--- config.mk ---
export PLATFORM = ihp-sg13g2
export DESIGN_NAME = step_sequencer
export DESIGN_NICKNAME = d
export VERILOG_FILES = /design/src/rtl/sm_seq_pkg.sv /design/src/rtl/seq_watchdog.sv /design/src/rtl/step_sequencer.sv
export SDC_FILE = /design/constraint.sdc
export NUM_CORES = 1
export LEC_CHECK = 0
export BUFFER_PORTS_ARGS = -buffer_cell sg13g2_buf_2
export CORE_MARGIN = 24
export CORE_UTILIZATION = 35
export DETAILED_ROUTE_END_ITERATION = 8
export SLEW_MARGIN = 5
export SYNTH_ARGS = -nofsm -noshare
export SYNTH_HDL_FRONTEND = slang
export SYNTH_SLANG_ARGS = --single-unit
--- constraint.sdc ---
create_clock -name clk -period 2.1 [get_ports clk]
set_clock_uncertainty 0.2 [all_clocks]
set_input_delay 0.525 -clock clk [delete_from_list [all_inputs] [get_ports clk]]
set_output_delay 0.525 -clock clk [all_outputs]
set_load 0.02 [all_outputs]
--- src/rtl/sm_seq_pkg.sv ---
// Shared definitions for the step sequencer: controller states and default widths.
package sm_seq_pkg;

   localparam int SEQ_COUNT_W = 8;
   localparam int SEQ_TMO_W   = 8;

   typedef enum logic [2:0] {
      IDLE  = 3'd0,
      ISSUE = 3'd1,
      WAIT  = 3'd2,
      DONE  = 3'd3,
      ERROR = 3'd4
   } seq_state_t;

endpackage

--- src/rtl/seq_watchdog.sv ---
// Per-step watchdog: counts cycles spent waiting for done and flags when the
// programmed limit is about to be exhausted. A zero limit disables it.
module seq_watchdog
   import sm_seq_pkg::*;
#(
   parameter int TMO_W = SEQ_TMO_W
) (
   input  logic             clk,
   input  logic             rst,
   input  logic             clear,
   input  logic             run,
   input  logic [TMO_W-1:0] limit,
   output logic             expired
);

   localparam logic [TMO_W-1:0] ONE = TMO_W'(1);

   logic [TMO_W-1:0] count;

   always_ff @(posedge clk) begin
      if (rst) begin
         count <= '0;
      end else if (clear) begin
         count <= '0;
      end else if (run) begin
         count <= count + ONE;
      end
   end

   // Firing at limit-1 gives exactly 'limit' waiting cycles before the error edge.
   assign expired = run && (limit != '0) && (count == limit - ONE);

endmodule

--- src/rtl/step_sequencer.sv ---
// Start/done step controller: pulses start, waits for done, counts steps up to a
// limit (or free-runs), with a watchdog and sticky finished/timeout status.
module step_sequencer
   import sm_seq_pkg::*;
#(
   parameter int COUNT_W = SEQ_COUNT_W,
   parameter int TMO_W   = SEQ_TMO_W
) (
   input  logic               clk,
   input  logic               rst,
   input  logic               enable,
   input  logic [COUNT_W-1:0] step_limit,
   input  logic [TMO_W-1:0]   tmo_cycles,
   input  logic               done,
   output logic               start,
   output logic               busy,
   output logic [COUNT_W-1:0] count,
   output logic               finished,
   output logic               timeout_err
);

   localparam logic [COUNT_W-1:0] ONE = COUNT_W'(1);

   seq_state_t         state;
   seq_state_t         next_state;
   logic               wd_clear;
   logic               wd_run;
   logic               wd_expired;
   logic [COUNT_W-1:0] count_inc;

   assign wd_clear  = (state == ISSUE);
   assign wd_run    = (state == WAIT) && !done;
   assign count_inc = count + ONE;

   seq_watchdog #(
      .TMO_W (TMO_W)
   ) u_watchdog (
      .clk     (clk),
      .rst     (rst),
      .clear   (wd_clear),
      .run     (wd_run),
      .limit   (tmo_cycles),
      .expired (wd_expired)
   );

   // A done in WAIT always takes priority over a coincident watchdog expiry.
   always_comb begin
      next_state = state;
      case (state)
         IDLE: begin
            if (enable) next_state = ISSUE;
         end
         ISSUE: begin
            next_state = WAIT;
         end
         WAIT: begin
            if (done) begin
               if ((step_limit != '0) && (count_inc == step_limit)) next_state = DONE;
               else if (!enable)                                    next_state = IDLE;
               else                                                 next_state = ISSUE;
            end else if (wd_expired) begin
               next_state = ERROR;
            end
         end
         DONE, ERROR: begin
            if (!enable) next_state = IDLE;
         end
         default: next_state = IDLE;
      endcase
   end

   // Outputs are decoded from next_state so they are registered yet line up
   // with the state they describe.
   always_ff @(posedge clk) begin
      if (rst) begin
         state       <= IDLE;
         start       <= 1'b0;
         busy        <= 1'b0;
         count       <= '0;
         finished    <= 1'b0;
         timeout_err <= 1'b0;
      end else begin
         state       <= next_state;
         start       <= (next_state == ISSUE);
         busy        <= (next_state == ISSUE) || (next_state == WAIT);
         finished    <= (next_state == DONE);
         timeout_err <= (next_state == ERROR);
         if ((state == IDLE) && (next_state == ISSUE)) begin
            count <= '0;
         end else if ((state == WAIT) && done) begin
            count <= count_inc;
         end
      end
   end

endmodule

=== Word-level counts from Yosys, hierarchy flattened ===
Index checks and enable logic that the tools add are counted.

* Output and inout port bits: 12
* Flip-flop bits (word level): 23
* Logic and storage cells: 41
* Input bits: 20

* Muxes and demuxes: 7
* Reduce and logical (&&, ||, !) cells: 14
* Add/sub/neg operators: 3
* Equality and inequality tests: 10

{| class="wikitable"
|+ Operators by type and width
! operator !! number
|-
| adder 8 x 1 -> 8 bit, second input constant || 2
|-
| equality test 8 bit || 2
|-
| nonzero test 8 bit || 2
|-
| equality test 3 x 2 -> 1 bit, second input constant || 4
|-
| two-way mux 3 bit || 4
|-
| case mux 3 bit (4 select lines) || 1
|-
| subtractor 8 x 1 -> 8 bit, second input constant || 1
|-
| equality test 3 x 1 -> 1 bit, second input constant || 2
|-
| equality test 3 bit, second input constant || 2
|-
| logical AND 1 bit || 6
|-
| OR reduction 2 bit || 3
|-
| logical NOT 3 bit || 1
|-
| two-way mux 2 bit || 1
|-
| logical NOT 1 bit || 1
|-
| logical OR 1 bit || 1
|-
| two-way mux 1 bit || 1
|}

=== Depth between registers and ports, before layout ===
Gate-level depths: netlist of run 1.

* Depth in word-level cells: 10
* Gate-level depth with buffers: 6
* Gate-level depth less buffers: 6

=== By module ===
From an unflattened synthesis of run 1, not the netlist that was laid out.

* Cells, all modules: 182
* Area total of the unflattened synthesis: 2775.9 µm²

{| class="wikitable"
|+ Modules (own cells, without submodules)
! module !! cells each !! seq. area each (µm²) !! area each (µm²) !! times used
|-
| step_sequencer || 117 || 685.8 || 1754.5 || 1
|-
| seq_watchdog || 65 || 391.9 || 1021.4 || 1
|}

=== Least setup slack after synthesis of run 1 ===
OpenSTA, ideal clock, no wires.

* Path kind: input to register
* Start point: in tmo_cycles[2]
* End point: reg busy
* Setup slack: 0.329 ns
* Arrival: 1.450 ns
* Data required time: 1.778 ns
* Stages on the path: 6
* Library setup time: 0.122 ns
* Path buffers: 0
* Cells stage by stage: nor4_2 a21o_1 a221oi_1 or4_1 a22oi_1 mux2_1

* Cells in the longest elaborated chain, start to end: 8
* Elaborated cells on any way between the ends: 11
* Classes of those cells: add/sub (1); eq/ne (3); mux (3); reduce/logical (4)

{| class="wikitable"
|+ Ends and longest elaborated chain
! what !! RTL line !! RTL
|-
| start: declaration || step_sequencer.sv:13 || <nowiki>input logic [TMO_W-1:0] tmo_cycles,</nowiki>
|-
| subtractor 8 x 1 -> 8 bit or nonzero test 8 bit (tied branches) || seq_watchdog.sv:31 || <nowiki>assign expired = run && (limit != '0) && (count == limit - ONE);</nowiki>
|-
| equality test 8 bit or logical AND 1 bit (tied branches) || seq_watchdog.sv:31 ||
|-
| logical AND 1 bit * || seq_watchdog.sv:31 ||
|-
| two-way mux 3 bit * || step_sequencer.sv:61 || <nowiki>end else if (wd_expired) begin</nowiki>
|-
| two-way mux 3 bit * || step_sequencer.sv:57 || <nowiki>if (done) begin</nowiki>
|-
| case mux 3 bit (4 select lines) * || step_sequencer.sv:49 || <nowiki>case (state)</nowiki>
|-
| equality test 3 x 1 -> 1 bit or equality test 3 x 2 -> 1 bit (tied branches) || step_sequencer.sv:85 || <nowiki>busy <= (next_state == ISSUE) || (next_state == WAIT);</nowiki>
|-
| logical OR 1 bit * || step_sequencer.sv:85 ||
|-
| end signal: assignment || step_sequencer.sv:85 ||
|-
| end: declaration || step_sequencer.sv:16 || <nowiki>output logic busy,</nowiki>
|}

Every way passes the cells marked *; elsewhere a longest branch is shown, timed or not.
A chain may end at the register's enable or synchronous reset.

=== Worst setup path after layout of run 1 ===
Same ends and word-level chain as after synthesis.

==> metrics.txt, run 1 <==
largest net degree at the start of global routing 9; CTS tree done; Final Non-Filler Cells 230; post-synth top area share 40.7%; DRC Markers 0; synth unique cells 29; largest family of logic cells by synthesized area simple AND/OR/NAND/NOR gates; post-DP HPWL 3890 um; PwrDens 264 nW/um^2; wire length on Metal2 2730 um; post-CTS setup buffer count 0; worst endpoint data arrival time 1690 ps; fin nets 250; Seq/Total Area, Yosys 40.7%; cell total after placement 223; register bit count reported by yosys 22; vias in the first global route 1351; most frequent cells after synthesis nor2_1 (23), dfrbpq_1 (22), xnor2_1 (14), nand2_1 (11), xor2_1 (11); maximum clock rate 550 MHz; total gr overflow 0; status finished, final reports clean; Final Hold Violating Endpoints 0; hold-fix buffer count after cts 0; Startpoint Class input port; Hold Crit Class flop to flop; Vias/cell 5.45; tap cells 0; Die ar. 18200 sq um; WS Path Type input port to flop; I/O Pins 32; min Tclk post-route 1820 ps; setup violators final 0; mux contribution to synthesized area 2.74%; routed length per instance 20.9 um; Die X 135 um; wirelength, routed 4800 um; Longest Clk Path Bufs 2; Routed Metal3 length 2050 um; top cells by area, synth dfrbpq_1 (41%), xnor2_1 (7.7%), nor2_1 (6.3%); # diodes 0; Resize count post-CTS 0; worst vdd ir 3170 uV; area grow syn2layout 19.2%; # clock sinks 22; Rows 22; layout cell share with drive strength beyond 1 16.5%; Starting Density 36.7%; first-pass GRT wire length 7820 um; Pins Over Slew Limit 0; XOR/XNOR share of the synthesized area 13.7%; worst skew pair latency 190 ps; cells on worst reg2reg path 6; initial antenna violation count 0; leading register cell type out of synthesis dfrbpq_1; largest area contributor in the netlist dfrbpq_1; max-cap viol count 0; synthesized area 2650 sq um; Port Buffers 31; slew of the pin with the lowest slew margin 292 ps; Clock Tree Root buf_4; syn_area_per_cell 15.4 sq um; gr usage total 3.80%; DP Area 3080 sq um; Post-DRT Antenna Nets 0; Core Area 7220 sq um; GPL Wtd Cong 0.487; Die H 135 um; Reg clk slew, reported paths 40 ps; via count 1253; Fin Hold WS 127 ps; Syn. warnings 1; setup TNS 0 ps; top-count cell post-synth nor2_1; Critical Path Fanout Max 4; max-fanout violation count 0; Metal4 wire length 20 um; Slew headroom 88.3%; DRT Pass-1 Iters 4; Pleak 262 nW; Simple-Gate Fraction of Synth Area 32.0%; CP required 1980 ps; H-tree depth 2; Critical Path Sink Type flop; Num CTS Buffers 5; Final period util 86.5%; final instance area 3160 sq um; DRT iter0 DRCs 55; Mapped Cells 172; Compound-Gate Fraction of Synth Area 8.48%; hold path depth 2; RSZ-0062 raised after global routing no
area by class of cell:
cell class                 count  area (sq um)
sequential                    22          1080
fill                         463          4060
clock buffer                   5          72.6
clock inverter                 2          10.9
inverter                       8          43.5
tie                           22           160
timing repair buffer          32           288
multi-input combinational    139          1510
critical path, cell delays in order:
cell and delay [ps]:
buf_2 80, nor4_2 230, a21o_1 170, a221oi_1 70, or4_1 240, a22oi_1 180
mux2_1 200
registers in the layout (all words and copies together) (netlist names):
name,count
state,2
u_watchdog.count,8
start,1
finished,1
busy,1
count,8
timeout_err,1
path summary, 6_finish.rpt:
check                                         start             endpoint  slack [ps]
worst max-delay path                  tmo_cycles[2]                 busy         280
worst min-delay path            u_watchdog.count[2]  u_watchdog.count[2]         130
worst max register to register  u_watchdog.count[3]                 busy         480
worst min register to register  u_watchdog.count[2]  u_watchdog.count[2]         130
logic make-up (layout without fill, tap and decap cells):
logic type	count (synthesis)	in the layout
and+or+nand+nor	90	90
DFF	22	22
other	1	22
muxes	4	4
buffers and inverters	10	47
xor gates and xnor gates	25	25
AOI/OAI and AO/OA	20	20
layout by cell type, fill, tap and decap left out, drive strengths merged:
cell type	count
buf	37
nor2	23
dfrbpq	22
tiehi	22
xnor2	14
nand2	11
xor2	11
inv	10
nor2b	9
nor3	7
a221oi	6
nand2b	6
nor4	6
and2	5
or2	5
a21oi	5
o21ai	5
and4	4
mux2	4
nand4	3
or4	3
or3	3
and3	2
a21o	2
a22oi	2
nand3	2
nand3b	1
per-layer routing:
metal,vias up,share of wire (%),track usage [%]
Metal5,-,0,0
Metal4,0,0.42,0
Metal3,8,43,5.95
Metal2,534,57,9.69
Metal1,711,-,-
per-stage QoR:
stage,power (mW),setup WS (ps),utilization [%]
after detailed placement,0.656,89.3,42.6
after CTS,0.844,299,43.7
after global routing,0.869,199,43.7
after global placement,0.655,157,42.6
final,0.835,283,43.7
after floorplan,0.626,329,-
where the power goes:
| part | total, mW | switching (mW) | internal (mW) |
|---|---|---|---|
| clock | 0.186 | 0.0949 | 0.0907 |
| sequential | 0.576 | 0.00288 | 0.573 |
| combinational | 0.0725 | 0.0403 | 0.0322 |
| total | 0.835 | 0.138 | 0.696 |
Note: power is estimated with default switching activity, not from simulation.
==> inputs of run 2 (changes only) <==
--- a/config.mk
+++ b/config.mk
@@ -6,8 +6,8 @@
 export NUM_CORES = 1
 export LEC_CHECK = 0
-export BUFFER_PORTS_ARGS = -buffer_cell sg13g2_buf_2
 export CORE_MARGIN = 24
 export CORE_UTILIZATION = 35
 export DETAILED_ROUTE_END_ITERATION = 8
+export DONT_BUFFER_PORTS = 1
 export SLEW_MARGIN = 5
 export SYNTH_ARGS = -nofsm -noshare
==> constraint.sdc (replaced) <==
create_clock -name clk -period 2.1 [get_ports clk]
set_clock_uncertainty 0.2 [all_clocks]
set_input_delay 0.525 -clock clk [delete_from_list [all_inputs] [get_ports clk]]
set_output_delay 0.525 -clock clk [all_outputs]
set_load 0.1 [all_outputs]
==> metrics.txt, run 2 (synthesis gave the netlist of run 1 again) <==
status finished, final reports clean; worst hold start u_watchdog.count[2]; min Tclk post-route 1720 ps; PwrDens 281 nW/um^2; max-cap viol count 0; Die H 135 um; Metal4 wire length 24 um; post-DP HPWL 3880 um; via count 1196; # diodes 0; Die X 135 um; setup TNS 0 ps; crit-path cells nor4_2 -> a21o_1 -> a221oi_1 -> or4_1 -> a22oi_1 -> mux2_1; I/O Pins 32; wirelength, routed 4750 um; top flop regs count (8), u_watchdog.count (8), state (2); maximum clock rate 582 MHz; Critical Path Fanout Max 4; CP peak stage delay 240 ps; Routed Metal3 length 2030 um; Die ar. 18200 sq um; DP Worst Slack 184 ps; filler cell count 466; vias in the first global route 1273; Final period util 81.8%; Startpoint Class input port; most frequent cells in the layout nor2_1 (23), dfrbpq_1 (22), tiehi (22); Vias/cell 5.78; cells on worst reg2reg path 6; Port Buffers 0; routed length per instance 23.0 um; slew of the pin with the lowest slew margin 512 ps; Core Area 7220 sq um; fin nets 227; CTS tree done; Storage cell area 1080 sq um; Starting Density 36.7%; Setup WS post-layout 381 ps; total gr overflow 0; first-pass GRT wire length 7660 um; GRT Metal3 Usage 6.01%; initial antenna violation count 0; most common cell after layout, fill and taps aside nor2_1; Clock Tree Root buf_4; hold endpoint u_watchdog.count[2]; total power 824 uW; CP required 1980 ps; gr usage total 3.82%; area grow syn2layout 10.8%; Slew headroom 79.6%; DRT iter0 DRCs 61; Final Hold Violating Endpoints 0; slowest stage cell on the critical path or4_1; R2R Path Start count[1]; Rows 22; tap cells 0; Post-DRT Antenna Nets 0; worst endpoint data arrival time 1600 ps; hold-fix buffer count after cts 0; max-fanout violation count 0; Hold Crit Class flop to flop; Fin Hold WS 127 ps; Metal2 usage 9.69%; R2R setup slack 440 ps; DRT Pass-1 Iters 4; worst vdd ir 1920 uV; setup violators final 0; largest net degree at the start of global routing 9; Top Usage Layer GRT Metal2; Critical Path Sink Type flop; # clock sinks 22; Resize count post-CTS 0; DRC Markers 0; wire length on Metal2 2700 um; Longest Clk Path Bufs 2; multi-input combinational cell area 1510 sq um; WS Path Type input port to flop; hold path depth 2; RSZ-0062 raised after global routing no; H-tree depth 2; Pleak 274 nW; Reg2Reg Capture Point busy; Reg clk slew, reported paths 40 ps; layout cell share with drive strength beyond 1 3.38%; post-CTS setup buffer count 0; GPL Wtd Cong 0.510; Pins Over Slew Limit 0; Metal4 Use GR 0%; worst skew pair latency 200 ps; Num CTS Buffers 5
-- run 2: changes by cell type in the layout (fill, tap and decap cells not counted), sizes merged --
cell  previous run  this run
buf             37        14
-- run 2: how the worst max path moves through the flow --
stage,start,slack [ps],endpoint,cells past startpoint
6_report,tmo_cycles[2],380,busy,6
3_3_place_gp,tmo_cycles[2],240,busy,6
4_1_cts,tmo_cycles[2],390,busy,6
2_1_floorplan,count[1],300,busy,6
5_1_grt,tmo_cycles[2],310,busy,6
3_5_place_dp,tmo_cycles[2],180,busy,6
-- run 2: stage by stage --
step,util (%),area (sq um),std cells
3_3_place_gp,39.5,2850,200
2_1_floorplan,-,2800,193
3_5_place_dp,39.5,2850,200
6_report,40.7,2940,207
4_1_cts,40.7,2940,207
5_1_grt,40.7,2940,207
-- run 2: area by class of cell --
| class | count | area share (%) |
|---|---|---|
| Sequential cell | 22 | 36.7 |
| Multi-Input combinational cell | 139 | 51.3 |
| Clock inverter | 2 | 0.371 |
| Timing Repair Buffer | 9 | 2.22 |
| Tie cell | 22 | 5.44 |
| Inverter | 8 | 1.48 |
| Clock buffer | 5 | 2.47 |
-- run 2: critical path: cells and delay by family --
kind | cells | cell delay, ps
AND/OR/NAND/NOR | 2 | 460
multiplexers | 1 | 200
AO/OA/AOI/OAI | 3 | 420
-- run 2: layer usage --
metal / up-vias / part of all wire [%]
Metal1: 663 / -
Metal2: 523 / 57
Metal3: 10 / 43
Metal4: 0 / 0.51
Metal5: - / 0
-- run 2: where the power goes --
| part | total (mW) | switching, mW | internal (mW) |
|---|---|---|---|
| combinational | 0.0488 | 0.0274 | 0.0214 |
| clock | 0.186 | 0.0956 | 0.0906 |
| sequential | 0.589 | 0.0156 | 0.573 |
==> inputs of run 3 (changes only) <==
clock period = 1.65 ns   (was 2.1 ns; I/O delays follow)
==> metrics.txt, run 3 (synthesis gave the netlist of run 1 again) <==
tap cells 0; Final Non-Filler Cells 217; most common cell after layout, fill and taps aside nor2_1; Num CTS Buffers 5; area grow syn2layout 14.2%; worst path bufs/invs 0; fin nets 236; Slew headroom 81.7%; worst vdd ir 3280 uV; Clock Tree Root buf_4; Starting Density 36.7%; hold-fix buffer count after cts 0; I/O Pins 32; CP Capture Point busy; status finished, final reports clean; worst endpoint data arrival time 1420 ps; slew of the pin with the lowest slew margin 460 ps; worst skew pair latency 200 ps; Final period util 93.8%; Longest Clk Path Bufs 2; Crit path depth 6; RSZ-0062 raised after global routing no; H-tree depth 2; Crit path max-delay family multiplexers; DRT Pass-1 Iters 4; slowest stage cell on the critical path dfrbpq_2; crit-path cells xor2_1 -> mux2_1 -> mux2_1 -> or4_1 -> a22oi_1 -> mux2_1; GPL Wtd Cong 0.514; Port Buffers 0; top flop regs count (8), u_watchdog.count (8), state (2); first-pass GRT wire length 7390 um; maximum clock rate 646 MHz; Pins Over Slew Limit 0; Die X 135 um; Critical Path Sink Type flop; initial antenna violation count 0; Reg clk slew, reported paths 50 ps; Setup WS post-layout 102 ps; DP Worst Slack -97.4 ps; Critical Path Fanout Max 4; cells on worst reg2reg path 6; total gr overflow 0; R2R setup slack 100 ps; CP most frequent cell mux2_1; Die ar. 18200 sq um; setup violators final 0; Core Area 7220 sq um; max-fanout violation count 0; vias in the first global route 1255; R2R Path Start u_watchdog.count[3]; Startpoint Class flop; Rows 22; DRT iter0 DRCs 58; Vias/cell 5.65; wirelength, routed 4760 um; via count 1226; Final Hold Violating Endpoints 0; CP peak stage delay 220 ps; DRC Markers 0; cell total after placement 208; routed length per instance 21.9 um; Die H 135 um; gr usage total 3.67%; launch point of the worst path u_watchdog.count[3]; Pleak 268 nW; max-cap viol count 0; Post-DRT Antenna Nets 0; WS Path Type flop to flop; hold path depth 1; layout cell share with drive strength beyond 1 7.83%; Reg2Reg Capture Point busy; most frequent cells in the layout nor2_1 (23), tiehi (22), buf_1 (17); largest net degree at the start of global routing 9; # clock sinks 22; filler cell count 464; PwrDens 351 nW/um^2; post-DP HPWL 3870 um; Hold Crit Class input port to flop; min Tclk post-route 1550 ps; Util after Layout 41.9%; CTS tree done; # diodes 0; CP required 1530 ps
run 3: cell types whose count changed in the layout (fill, tap and decap cells not counted), sizes merged:
cell	before	now
buf	14	24
run 3: metrics by stage:
stage / setup TNS, ps / hold WS [ps] / power (mW) / area [sq um]
final: 0 / 65.2 / 1.06 / 3030
after global routing: 0 / 52.0 / 1.10 / 3030
after CTS: 0 / 60.3 / 1.07 / 3020
after detailed placement: -216 / 121 / 0.824 / 2930
after global placement: -111 / 117 / 0.823 / 2930
after floorplan: -8.87 / 98.4 / 0.812 / 2820
run 3: worst min path at each step:
stage	start	endpoint	slack, ps
4_1_cts	rst	state[0]	60
3_5_place_dp	u_watchdog.count[2]	u_watchdog.count[2]	120
3_3_place_gp	u_watchdog.count[2]	u_watchdog.count[2]	120
6_report	rst	timeout_err	70
5_1_grt	rst	timeout_err	50
2_1_floorplan	u_watchdog.count[2]	u_watchdog.count[2]	100
run 3: area by class of cell:
class / instances / area [sq um] / area share (%)
Clock buffer: 6 / 79.8 / 2.64
Timing Repair Buffer: 18 / 134 / 4.43
Tie cell: 22 / 160 / 5.27
Multi-Input combinational cell: 139 / 1510 / 49.8
Inverter: 8 / 43.5 / 1.44
Clock inverter: 2 / 10.9 / 0.359
Sequential cell: 22 / 1090 / 36.1
run 3: where the power goes:
| part | internal, mW | switching, mW |
|---|---|---|
| logic | 0.0292 | 0.0357 |
| registers | 0.731 | 0.0199 |
| clock network | 0.122 | 0.125 |
run 3: repair_timing:
action,CTS,global route
setup buffers,0,1
hold endpoints to repair,0,0
setup endpoints to repair,0,2
resized for setup,0,1
run 3: routing by layer:
metal	wire length, um	up-vias	track usage (%)	part of all wire [%]
Metal4	34	0	0	0.71
Metal5	0	-	0	0
Metal1	-	680	-	-
Metal2	2440	538	8.48	51
Metal3	2290	8	6.42	48
